==> config.mk <==
export PLATFORM = ihp-sg13g2
export DESIGN_NAME = dsp_post_adder_acc
export DESIGN_NICKNAME = d
export VERILOG_FILES = /design/src/rtl/dsp_post_adder_acc.sv
export SDC_FILE = /design/constraint.sdc
export NUM_CORES = 1
export LEC_CHECK = 0
export BUFFER_PORTS_ARGS = -buffer_cell sg13g2_buf_2
export CORE_AREA = 18 18 217 220
export CTS_CLUSTER_DIAMETER = 30
export DETAILED_ROUTE_END_ITERATION = 12
export DIE_AREA = 0 0 235 238
export PLACE_DENSITY = 0.75
export SETUP_SLACK_MARGIN = 0.15
export SLEW_MARGIN = 5
export SYNTH_ARGS = -nofsm -noshare
export SYNTH_HDL_FRONTEND = slang
export SYNTH_SLANG_ARGS = --single-unit
==> constraint.sdc <==
create_clock -name clk -period 3.7 [get_ports clk]
set_clock_uncertainty 0.2 [all_clocks]
set_input_delay 0.555 -clock clk [delete_from_list [all_inputs] [get_ports clk]]
set_output_delay 0.555 -clock clk [all_outputs]
set_load 0.05 [all_outputs]
==> src/rtl/dsp_post_adder_acc.sv <==
// DSP48A1-style post-adder / accumulator with P, PCOUT and CARRYOUT.
// Optional pattern detector enabled by defining PATTERN_DETECT_EN.
module dsp_post_adder_acc #(
    parameter int PREG       = 1,
    parameter int OPMODEREG  = 1,
    parameter int CARRYINREG = 1
) (
    input  logic        clk,
    input  logic        rst,
    input  logic        ce_p,
    input  logic        ce_opmode,
    input  logic        ce_carryin,
    input  logic        clr_p,
    input  logic [7:0]  opmode,
    input  logic [35:0] m,
    input  logic [47:0] c,
    input  logic [47:0] pcin,
    input  logic [17:0] d,
    input  logic [17:0] a,
    input  logic [17:0] b,
`ifdef PATTERN_DETECT_EN
    input  logic [47:0] pattern,
    input  logic [47:0] mask,
    output logic        pattern_det,
`endif
    output logic [47:0] p,
    output logic [47:0] pcout,
    output logic        carryout
);

    // {subtract, zsel[1:0], xsel[1:0]}
    logic [4:0]  opm;
    logic        cin;
    logic [47:0] x_op;
    logic [47:0] z_op;
    logic [48:0] sum_d;
    logic [47:0] p_int;
    logic        co_int;
    logic        unused_bits;

    assign unused_bits = ^{opmode[6], opmode[4], d[17:12], ce_p, clr_p};

    generate
        if (OPMODEREG != 0) begin : g_opreg
            logic [4:0] opm_q;
            // Capture the used OPMODE bits ahead of the adder
            always_ff @(posedge clk or negedge rst) begin
                if (!rst)
                    opm_q <= '0;
                else if (ce_opmode)
                    opm_q <= {opmode[7], opmode[3:0]};
            end
            assign opm = opm_q;
        end else begin : g_opdir
            assign opm = {opmode[7], opmode[3:0]};
        end

        if (CARRYINREG != 0) begin : g_cireg
            logic cin_q;
            // Capture carry-in alongside OPMODE
            always_ff @(posedge clk or negedge rst) begin
                if (!rst)
                    cin_q <= 1'b0;
                else if (ce_carryin)
                    cin_q <= opmode[5];
            end
            assign cin = cin_q;
        end else begin : g_cidir
            assign cin = opmode[5];
        end
    endgenerate

    // Operand muxes and 49-bit add/subtract
    always_comb begin
        x_op = '0;
        z_op = '0;
        case (opm[1:0])
            2'd0:    x_op = '0;
            2'd1:    x_op = {{12{m[35]}}, m};
            2'd2:    x_op = p_int;
            default: x_op = {d[11:0], a, b};
        endcase
        case (opm[3:2])
            2'd0:    z_op = '0;
            2'd1:    z_op = pcin;
            2'd2:    z_op = p_int;
            default: z_op = c;
        endcase
        if (opm[4])
            sum_d = {1'b0, z_op} - ({1'b0, x_op} + {48'd0, cin});
        else
            sum_d = {1'b0, z_op} + {1'b0, x_op} + {48'd0, cin};
    end

`ifdef PATTERN_DETECT_EN
    logic pd_d;
    logic pd_int;
    assign pd_d = ~|((sum_d[47:0] ^ pattern) & ~mask);
`endif

    generate
        if (PREG != 0) begin : g_preg
            logic [47:0] p_q;
            logic        co_q;
            // Result register; clear wins over enable
            always_ff @(posedge clk or negedge rst) begin
                if (!rst) begin
                    p_q  <= '0;
                    co_q <= 1'b0;
                end else if (clr_p) begin
                    p_q  <= '0;
                    co_q <= 1'b0;
                end else if (ce_p) begin
                    p_q  <= sum_d[47:0];
                    co_q <= sum_d[48];
                end
            end
            assign p_int  = p_q;
            assign co_int = co_q;
`ifdef PATTERN_DETECT_EN
            logic pd_q;
            // Pattern flag aligned with the P register
            always_ff @(posedge clk or negedge rst) begin
                if (!rst)
                    pd_q <= 1'b0;
                else if (clr_p)
                    pd_q <= 1'b0;
                else if (ce_p)
                    pd_q <= pd_d;
            end
            assign pd_int = pd_q;
`endif
        end else begin : g_pcomb
            assign p_int  = sum_d[47:0];
            assign co_int = sum_d[48];
`ifdef PATTERN_DETECT_EN
            assign pd_int = pd_d;
`endif
        end
    endgenerate

    assign p        = p_int;
    assign pcout    = p_int;
    assign carryout = co_int;
`ifdef PATTERN_DETECT_EN
    assign pattern_det = pd_int;
`endif

endmodule

* After elaboration in Yosys (flattened, before gate mapping)
Cells that the tools add are included. W data, S select, Z words.
Word-level totals: register bits after elaboration 55, input bits 200, output and inout bits 97, logic and storage cells 22
Cells by class: $add $sub $neg 4, eq/ne operators 4, mux-type cells 7, reduce and logical (&&, ||, !) cells 3
Operators with widths (number):
- $pmux W48 S3 | 2
- $mux W48 | 2
- $add A48 B1 Y49 | 1
- $add A48 B48 Y49 | 1
- $add A49 B1 Y49 | 1
- $mux W49 | 1
- $sub A48 B49 Y49 | 1
- $eq A2 B1 Y1 const B | 2
- $eq A2 B2 Y1 const B | 2
- $logic_not A2 Y1 | 2
- $mux W1 | 2
- $reduce_bool A2 Y1 | 1

* Depth between registers and ports, before layout
Gate-level depths: netlist of the first run.
depth after elaboration 7, depth in mapped cells 26, mapped depth without buffers 18

* Worst setup path before layout of the first run
OpenSTA, ideal clock, no wires.
path kind input-to-reg, start point input pcin[8], end point register g_preg.p_q[47] (netlist: p[47]), stages on the path 21, arrival 2.856 ns, buffers on the path 3, setup time 0.128 ns, path slack 0.515 ns, required time 3.372 ns, cell sequence mux2_1 > a22oi_1 > buf_2 > or2_1 > buf_1 > a21oi_2 > a221oi_1 > or3_1 > nand3_1 > a221oi_1 > buf_4 > o21ai_1 > a21oi_2 > o21ai_1 > a21oi_2 > a221oi_1 > or2_1 > a21o_2 > a221oi_1 > xnor2_1 > a21oi_1
Between the ends: word-level cells in the longest chain between the ends 6, elaborated cells on any way between the ends 7, classes of those cells 3 x add/sub; 4 x mux
Ends and longest elaborated chain:
- start, declared | line 17 | input logic [47:0] pcin,
- $pmux W48 S3 * | line 83 | case (opm[3:2])
- $add A48 B48 Y49 | line 92 | sum_d = {1'b0, z_op} + {1'b0, x_op} + {48'd0, cin};
- $add A49 B1 Y49 | line 92
- $mux W49 * | line 89 | if (opm[4])
- $mux W48 * | line 113 | end else if (ce_p) begin
- $mux W48 * | line 110 | end else if (clr_p) begin
- end signal, assigned | line 114 | p_q <= sum_d[47:0];
- end, declared | line 103 | logic [47:0] p_q;
Every way passes the cells marked *; elsewhere a longest branch is shown, timed or not. The select of a mux whose other input is x is not followed. A chain may end at the register's enable or synchronous reset.

* Final worst setup path of the first run
start point register g_opreg.opm_q[3], end point register g_preg.p_q[47] (netlist: p[47])
Between the ends: word-level cells in the longest chain between the ends 7, elaborated cells on any way between the ends 10, classes of those cells 3 x add/sub; 2 x eq/ne; 4 x mux; 1 x reduce/logical
Ends and longest elaborated chain:
- start, declared | line 45 | logic [4:0] opm_q;
- start signal, assigned | line 51 | opm_q <= {opmode[7], opmode[3:0]};
- $eq A2 B2 Y1, or another cell as far along | line 83
- $pmux W48 S3 * | line 83
- $add A48 B48 Y49 | line 92
- $add A49 B1 Y49 | line 92
- $mux W49 * | line 89
- $mux W48 * | line 113
- $mux W48 * | line 110
Marks and branches as above.

==> out/results.ini, run 1 <==
[sta]
period_share_pct = 95.9
worst_slew_pin_slew_ns = 0.641
slew_headroom_pct = 74.5
rsz0062_at_grt = true
max_freq_ghz = 0.282
timing.final.ws_setup_ns = 0.151
drv_fanout = 0
fin_crit_ns = 3.55
hold_violations = 0
finalSetupViolCount = 0
drv_slew = 0

[cells_and_area]
area_growth_pct = 15.9
postLayoutCoreUtil_pct = 56.6
drive_gt1_share_pct = 21.0
final_nets = 2217
diodes = 0

[placement]
port_buffers = 288
dp_slack_ns = -0.222
place_congestion = 0.553
hpwlAfterDp_um = 44700

[floorplan]
initial_core_util_pct = 48.8
taps = 0
die-area_um2 = 55900
die_w_um = 235
dieHeight_um = 238
num_io_pins = 297
core-area_um2 = 39800
num_rows = 53

[yosys]
yosys-top-cells-area = dfrbpq_1 14%, mux2_1 13%, o21ai_1 8.0%, a21oi_1 6.4%, nor2_1 6.3%
synth_top_area_cell = dfrbpq_1
syn_area_per_cell_um2 = 11.7
synth.top_cell.area_share_pct = 13.9
netlist_instances = 1664
synth_cell_types = 40
syn-cell-area_um2 = 19400
synth.top_cells.by_count = 171 x o21ai_1, 169 x nor2_1, 141 x buf_1
synth_most_common_cell = o21ai_1
synth-seq-cells = 55
yosysSeqAreaShare_pct = 13.9
yosysWarnings = 1
synth_flop_cell = dfrbpq_1
synth_nets = 1864

[critical_path]
path_class = reg -> reg
critPathRequiredTime_ns = 3.56
cp-start-kind = flop
crit_fanout = 8
endpoint_kind = flop
arrival_ns = 3.41

[clock_tree]
worstSkewPairLatency_ns = 0.19
clock_path_buffers = 2
cts_max_level = 3
cts_tree = done
cts.sink_count = 55
cts_inserted_buffers = 9
root_buffer = buf_8
clk_pin_slew_ns = 0.03

[detailed_routing]
drt-initial-drc-count = 886
avgViaCountPerCell = 6.40
drc = 0
firstDrtPassIters = 5
dr_total_vias = 12900
drt-total-wl_um = 54800
post_drt_wl_per_cell_um = 27.2
postRouteAntennaNets = 0

[flow_run]
max_cap_violations = 0

[power_and_ir_drop]
p_int_uw = 2240
clock_power_share_pct = 8.4
power.switching_uw = 1900
p_total_uw = 4150
seqPwrFrac_pct = 25.0
power_density_nw_per_um2 = 184
p_comb_share_pct = 66.6
p_leak_uw = 1.20
vdd_drop_max_mv = 3.84
sw_frac_of_total_pct = 45.9

[grt]
grt_max_degree = 9
grt_overflow_total = 0
antenna_found_initial = 0
grt_pass1_wl_um = 80300
grt_util_all_layers_pct = 12.0
grt_pass1_vias = 11900

[min_path]
hold_class = reg -> reg

[outcome]
status = complete, no violations

[critical path, cell delays in order, from the launching register on]
cell	delay (ns)
dfrbpq_2	0.22
buf_8	0.10
buf_16	0.08
mux2_1	0.16
a22oi_1	0.14
buf_2	0.16
nor2b_1	0.18
nand2_1	0.09
o21ai_1	0.19
buf_1	0.12
a21oi_1	0.04
and4_1	0.09
a221oi_1	0.25
o21ai_1	0.12
buf_2	0.11
a221oi_1	0.18
nand3_1	0.17
a21oi_2	0.09
o21ai_1	0.12
o21ai_1	0.13
a21o_1	0.15
a221oi_1	0.11
xnor2_1	0.14
a21oi_1	0.07
[stage by stage]
stage / instance area (um2) / instances / TNS, ns / hold WS (ns)
CTS: 21500 / 1930 / 0 / 0.0933
detailed placement: 21000 / 1897 / -0.453 / 0.0851
finish: 22500 / 2016 / 0 / 0.0964
floorplan: 19400 / 1664 / 0 / 0.207
global route: 22500 / 2016 / -0.114 / 0.0997
global placement: 21000 / 1897 / -0.121 / 0.0826
[worst paths after layout]
kind                             startpoint       end  slack (ns)  cells past startpoint
hold reg to reg                    carryout  carryout         0.1                      2
max in group asynchronous               rst     p[19]        2.16                      4
min in group asynchronous               rst     p[46]        0.42                      1
setup / recovery           g_opreg.opm_q[3]     p[47]        0.15                     23
setup reg to reg           g_opreg.opm_q[3]     p[47]        0.15                     23
hold / removal                     carryout  carryout         0.1                      2
[power groups by stage]
| stage | Combinational [uW] | Sequential, uW | Clock [uW] |
|---|---|---|---|
| after floorplan | 1900 | 1150 | 0 |
| after global placement | 2470 | 1040 | 0 |
| after detailed placement | 2520 | 1040 | 0 |
| after CTS | 2560 | 1030 | 351 |
| after global routing | 2980 | 1050 | 371 |
| final | 2760 | 1040 | 349 |
[logic make-up after synthesis]
family                    count (synthesis)  share of synthesized area, %
muxes                                   140                          13.1
DFF                                      55                          13.9
xor gates and xnor gates                 96                          7.17
and+or+nand+nor                         607                          26.4
AOI/OAI and AO/OA                       487                          25.4
buffers and inverters                   279                          14.1
[area by class of cell]
class	instances	area, um2
Clock inverter	1	5.44
Sequential cell	55	2700
Multi-Input combinational cell	1330	14200
Fill cell	2394	17300
Inverter	40	220
Clock buffer	9	212
Timing Repair Buffer	581	5230
[sequential cells by signal, summed over array words and instances, names as in the netlist]
register       flops
g_opreg.opm_q      5
carryout           1
p                 48
cin                1
[metal layers]
metal / wire (um) / vias to the layer above / global-route usage [%]
Metal2: 27500 / 5890 / 29.6
Metal4: 3870 / 6 / 0.504
Metal3: 23400 / 588 / 18.8
Metal1: - / 6427 / -
Metal5: 56 / - / 0
[cells in the final DEF (no fill, tap or decap), drive strengths merged, types with 21 or more instances in the layout]
cell type / instances
o21ai: 171
and2: 54
a21o: 43
xor2: 21
nand3: 35
nand2: 129
a221oi: 22
inv: 41
mux2: 140
nor2b: 61
nor3: 44
xnor2: 75
a21oi: 143
nand2b: 58
buf: 590
a22oi: 108
dfrbpq: 55
nor2: 171
[timing repair]
item,4_1_cts,5_1_grt
setup endpoints to repair,6,14
setup buffers,23,86
hold buffers,0,0
pin swaps,12,79
gates resized for setup,7,83
Power figures use the tool's default switching activity.
==> run 2, diff against run 1 <==
--- a/config.mk
+++ b/config.mk
@@ -6,11 +6,13 @@
 export NUM_CORES = 1
 export LEC_CHECK = 0
 export BUFFER_PORTS_ARGS = -buffer_cell sg13g2_buf_2
-export CORE_AREA = 18 18 217 220
+export CELL_PAD_IN_SITES_DETAIL_PLACEMENT = 1
+export CELL_PAD_IN_SITES_GLOBAL_PLACEMENT = 1
+export CORE_AREA = 18 18 232 235
 export CTS_CLUSTER_DIAMETER = 30
 export DETAILED_ROUTE_END_ITERATION = 12
-export DIE_AREA = 0 0 235 238
-export PLACE_DENSITY = 0.75
+export DIE_AREA = 0 0 250 253
+export PLACE_DENSITY = 0.86
 export SETUP_SLACK_MARGIN = 0.15
 export SLEW_MARGIN = 5
 export SYNTH_ARGS = -nofsm -noshare
==> out/results.ini, run 2 (synthesized netlist as in run 1, its figures left out) <==
[critical_path]
critPathMaxStageDelay_ns = 0.23
crit_fanout = 5
crit_family = buffers and inverters
r2r_slack_ns = -0.15
slowest_stage = dfrbpq_2
arrival_ns = 3.72
crit_path_frequent_cell = buf_1
critPathRequiredTime_ns = 3.57
r2r-start = g_opreg.opm_q[3]
path_buf_inv = 23
cp-start-kind = flop
endpoint_kind = flop
reg2reg_depth = 38
path_class = reg -> reg
r2r-end = p[14]

[grt]
grt_util_all_layers_pct = 13.0
antenna_found_initial = 0
grt_pass1_wl_um = 97100
grt_max_degree = 9
grt_pass1_vias = 13300
grt_overflow_total = 0

[min_path]
holdPathEnd = carryout
worstHoldPathCells = 2
hold_class = reg -> reg
hold_start = carryout

[outcome]
status = finished, violations left
violations = setup timing

[power_and_ir_drop]
power_density_nw_per_um2 = 191
clock_power_share_pct = 8.2
sw_frac_of_total_pct = 47.6
p_leak_uw = 1.28
p_int_uw = 2370
seqPwrFrac_pct = 23.0
p_comb_share_pct = 68.8
vdd_drop_max_mv = 2.96
power.switching_uw = 2150

[cells_and_area]
final_nets = 2334
nFillCells = 3633
mostFrequentLayoutCells = 353 x buf_2, 306 x buf_1, 171 x o21ai_1
diodes = 0
postLayoutCoreUtil_pct = 51.4
drive_gt1_share_pct = 22.1
largest_reg_flops = 48
final_common_cell = buf_2
area_growth_pct = 21.7

[placement]
hpwlAfterDp_um = 51700
port_buffers = 288
place_congestion = 0.590
dp_slack_ns = -0.164

[floorplan]
die_w_um = 250
core-area_um2 = 46000
num_io_pins = 297
taps = 0
num_rows = 57
initial_core_util_pct = 42.2
dieHeight_um = 253
die-area_um2 = 63300

[detailed_routing]
avgViaCountPerCell = 6.87
dr_total_vias = 14700
drc = 0
drt-initial-drc-count = 1206
firstDrtPassIters = 5
post_drt_wl_per_cell_um = 33.2
postRouteAntennaNets = 0
drt-total-wl_um = 70800

[sta]
whs_ns = 0.119
rsz0062_at_grt = true
drv_fanout = 0
timing.final.ws_setup_ns = -0.153
max_freq_ghz = 0.260
finalSetupViolCount = 6
fin_crit_ns = 3.85
drv_slew = 0
period_share_pct = 104
slew_headroom_pct = 78.1
worst_slew_pin_slew_ns = 0.549
hold_violations = 0
finalSetupTns_ns = -0.662

[clock_tree]
worstSkewPairLatency_ns = 0.20
clock_path_buffers = 2
cts_inserted_buffers = 9
cts.sink_count = 55
cts_max_level = 3
cts_tree = done
clk_pin_slew_ns = 0.04
root_buffer = buf_8

[flow_run]
max_cap_violations = 0

## run 2: cell types whose count changed in the layout (fill, tap and decap cells not counted), sizes merged
cell | previous run | this run
buf | 590 | 707
## run 2: repair_timing
action,in CTS,in global routing
cloned,0,0
setup endpoints to repair,10,22
pin swaps,58,77
hold buffers,0,0
setup buffers,103,70
gates resized for setup,60,78
## run 2: power by group through the flow
stage | Clock [uW] | Sequential (uW) | Combinational [uW]
2_1_floorplan | 0 | 1150 | 1900
3_3_place_gp | 0 | 1040 | 2560
3_5_place_dp | 0 | 1040 | 2670
4_1_cts | 363 | 1040 | 2810
5_1_grt | 391 | 1050 | 3330
6_report | 370 | 1040 | 3110
## run 2: worst max-delay path by stage
stage                startpoint     to  slack (ns)  cells past startpoint
3_3_place_gp   g_opreg.opm_q[3]  p[47]       -0.01                     22
4_1_cts        g_opreg.opm_q[3]  p[47]        0.15                     21
5_1_grt        g_opreg.opm_q[3]  p[46]       -0.34                     23
2_1_floorplan           pcin[8]  p[47]        0.52                     21
6_report       g_opreg.opm_q[3]  p[14]       -0.15                     38
3_5_place_dp   g_opreg.opm_q[3]  p[47]       -0.16                     22
## run 2: final cells by class
type,instances,area [um2],share of cell area [%]
Multi-Input combinational cell,1330,14200,60.1
Timing Repair Buffer,698,6300,26.6
Sequential cell,55,2700,11.4
Inverter,40,225,0.952
Clock buffer,9,212,0.898
Clock inverter,1,5.44,0.0230
## run 2: tightest hold or removal path, stage by stage, from the launching register on
cell,delay (ns)
dfrbpq_1,0.20
nand2_1,0.04
o21ai_1,0.05
## run 2: metal layers
| layer | global-route usage, % | routed length [um] | part of all wire (%) | up-vias |
|---|---|---|---|---|
| Metal1 | - | - | - | 6666 |
| Metal2 | 35.0 | 36800 | 52 | 7015 |
| Metal3 | 17.6 | 26300 | 37 | 960 |
| Metal4 | 1.28 | 7510 | 11 | 12 |
| Metal5 | 0 | 114 | 0.16 | - |
## run 2: metrics by stage
step	instances	cell area (um2)	power, uW
after global routing	2133	23600	4770
final	2133	23600	4520
after detailed placement	1950	21500	3710
after global placement	1950	21500	3600
after floorplan	1664	19400	3050
after CTS	2063	22700	4210
==> run 3, diff against run 2 <==
==> constraint.sdc (replaced) <==
create_clock -name clk -period 4.2 [get_ports clk]
set_clock_uncertainty 0.2 [all_clocks]
set_input_delay 0.63 -clock clk [delete_from_list [all_inputs] [get_ports clk]]
set_output_delay 0.63 -clock clk [all_outputs]
set_load 0.05 [all_outputs]
==> out/results.ini, run 3 (synthesized netlist as in run 1, its figures left out) <==
[placement]
port_buffers = 288
place_congestion = 0.589
hpwlAfterDp_um = 50300
dp_slack_ns = 0.0549

[critical_path]
cp-start-kind = flop
path_class = reg -> reg
r2r_slack_ns = 0.37
critPathRequiredTime_ns = 4.06
arrival_ns = 3.69
endpoint_kind = flop
crit_fanout = 8

[floorplan]
die_w_um = 250
num_io_pins = 297
core-area_um2 = 46000
dieHeight_um = 253
die-area_um2 = 63300
initial_core_util_pct = 42.2
taps = 0
num_rows = 57

[sta]
worst_slew_pin_slew_ns = 0.586
timing.final.ws_setup_ns = 0.370
drv_slew = 0
finalSetupViolCount = 0
finalSetupTns_ns = 0
hold_violations = 0
max_freq_ghz = 0.261
slew_headroom_pct = 76.6
drv_fanout = 0
fin_crit_ns = 3.83
rsz0062_at_grt = true
period_share_pct = 91.2

[cells_and_area]
drive_gt1_share_pct = 18.8
largest_reg_flops = 48
diodes = 0
final_common_cell = buf_2
mostFrequentLayoutCells = 319 x buf_2, 171 x o21ai_1, 169 x nor2_1
area_growth_pct = 9.71
final_nets = 2123

[grt]
grt_util_all_layers_pct = 11.8
grt_overflow_total = 0
grt_max_degree = 9
grt_pass1_wl_um = 88400
antenna_found_initial = 0
grt_pass1_vias = 12200

[power_and_ir_drop]
power_density_nw_per_um2 = 167
p_total_uw = 3560
p_leak_uw = 1.43
vdd_drop_max_mv = 3.17

[clock_tree]
worstSkewPairLatency_ns = 0.19
cts.sink_count = 55
cts_max_level = 3
clock_path_buffers = 2
cts-hold-fix-buffers = 0
clk_pin_slew_ns = 0.03
cts_inserted_buffers = 9
root_buffer = buf_8
cts_tree = done

[flow_run]
max_cap_violations = 0

[detailed_routing]
dr_total_vias = 12800
drt-total-wl_um = 60000
avgViaCountPerCell = 6.63
drt-initial-drc-count = 791
drc = 0
postRouteAntennaNets = 0
firstDrtPassIters = 5
post_drt_wl_per_cell_um = 31.2

[min_path]
hold_class = reg -> reg

[outcome]
status = complete, no violations

-- run 3: cell types whose count changed in the layout (fill, tap and decap cells not counted), sizes merged --
cell | before | now
buf | 707 | 496
-- run 3: worst paths after layout --
check	startpoint	end	cells after the start
min	carryout	carryout	2
max in group asynchronous	rst	p[47]	4
max reg2reg	g_opreg.opm_q[0]	p[47]	20
max	g_opreg.opm_q[0]	p[47]	20
min reg2reg	carryout	carryout	2
min in group asynchronous	rst	cin	1
-- run 3: per-stage QoR --
stage | cells | util (%) | instance area [um2] | hold slack, ns
after global routing | 1922 | 46.3 | 21300 | 0.120
after floorplan | 1664 | - | 19400 | 0.207
after global placement | 1859 | 44.7 | 20600 | 0.0768
after detailed placement | 1859 | 44.7 | 20600 | 0.0849
final | 1922 | 46.3 | 21300 | 0.0926
after CTS | 1872 | 45.3 | 20900 | 0.0938
-- run 3: what timing repair did --
action                     CTS  global route
setup buffers                3            50
setup endpoints to repair    2            13
resized for setup            2            22
pin swaps                    1            26
-- run 3: layer usage --
metal	vias to the layer above	GRT usage (%)	wire length, um
Metal5	-	0	41
Metal3	511	16.6	23700
Metal2	5998	31.7	32600
Metal4	3	0.331	3740
Metal1	6240	-	-
-- run 3: critical path, stage by stage (launching register included) --
cell,delay [ns]
dfrbpq_2,0.27
buf_1,0.26
mux2_1,0.21
a22oi_1,0.30
a22oi_1,0.21
and2_1,0.13
a221oi_1,0.21
or3_1,0.15
nand3_1,0.21
a221oi_1,0.17
buf_2,0.13
o21ai_1,0.12
a21oi_2,0.11
o21ai_1,0.12
a21oi_2,0.11
a221oi_1,0.12
or2_1,0.15
a21o_2,0.14
a221oi_1,0.17
xnor2_1,0.12
a21oi_1,0.08
-- run 3: final cells by class --
| class | instances | area, um2 |
|---|---|---|
| repair buffers | 487 | 4170 |
| fillers | 3645 | 24700 |
| clock inverters | 1 | 5.44 |
| clock buffers | 9 | 212 |
| flip-flops and latches | 55 | 2700 |
| multi-input cells | 1330 | 14000 |
| inverters | 40 | 220 |
-- run 3: power breakdown --
group,switching (uW),internal (uW)
logic,1440,892
clock network,152,159
registers,89.9,827
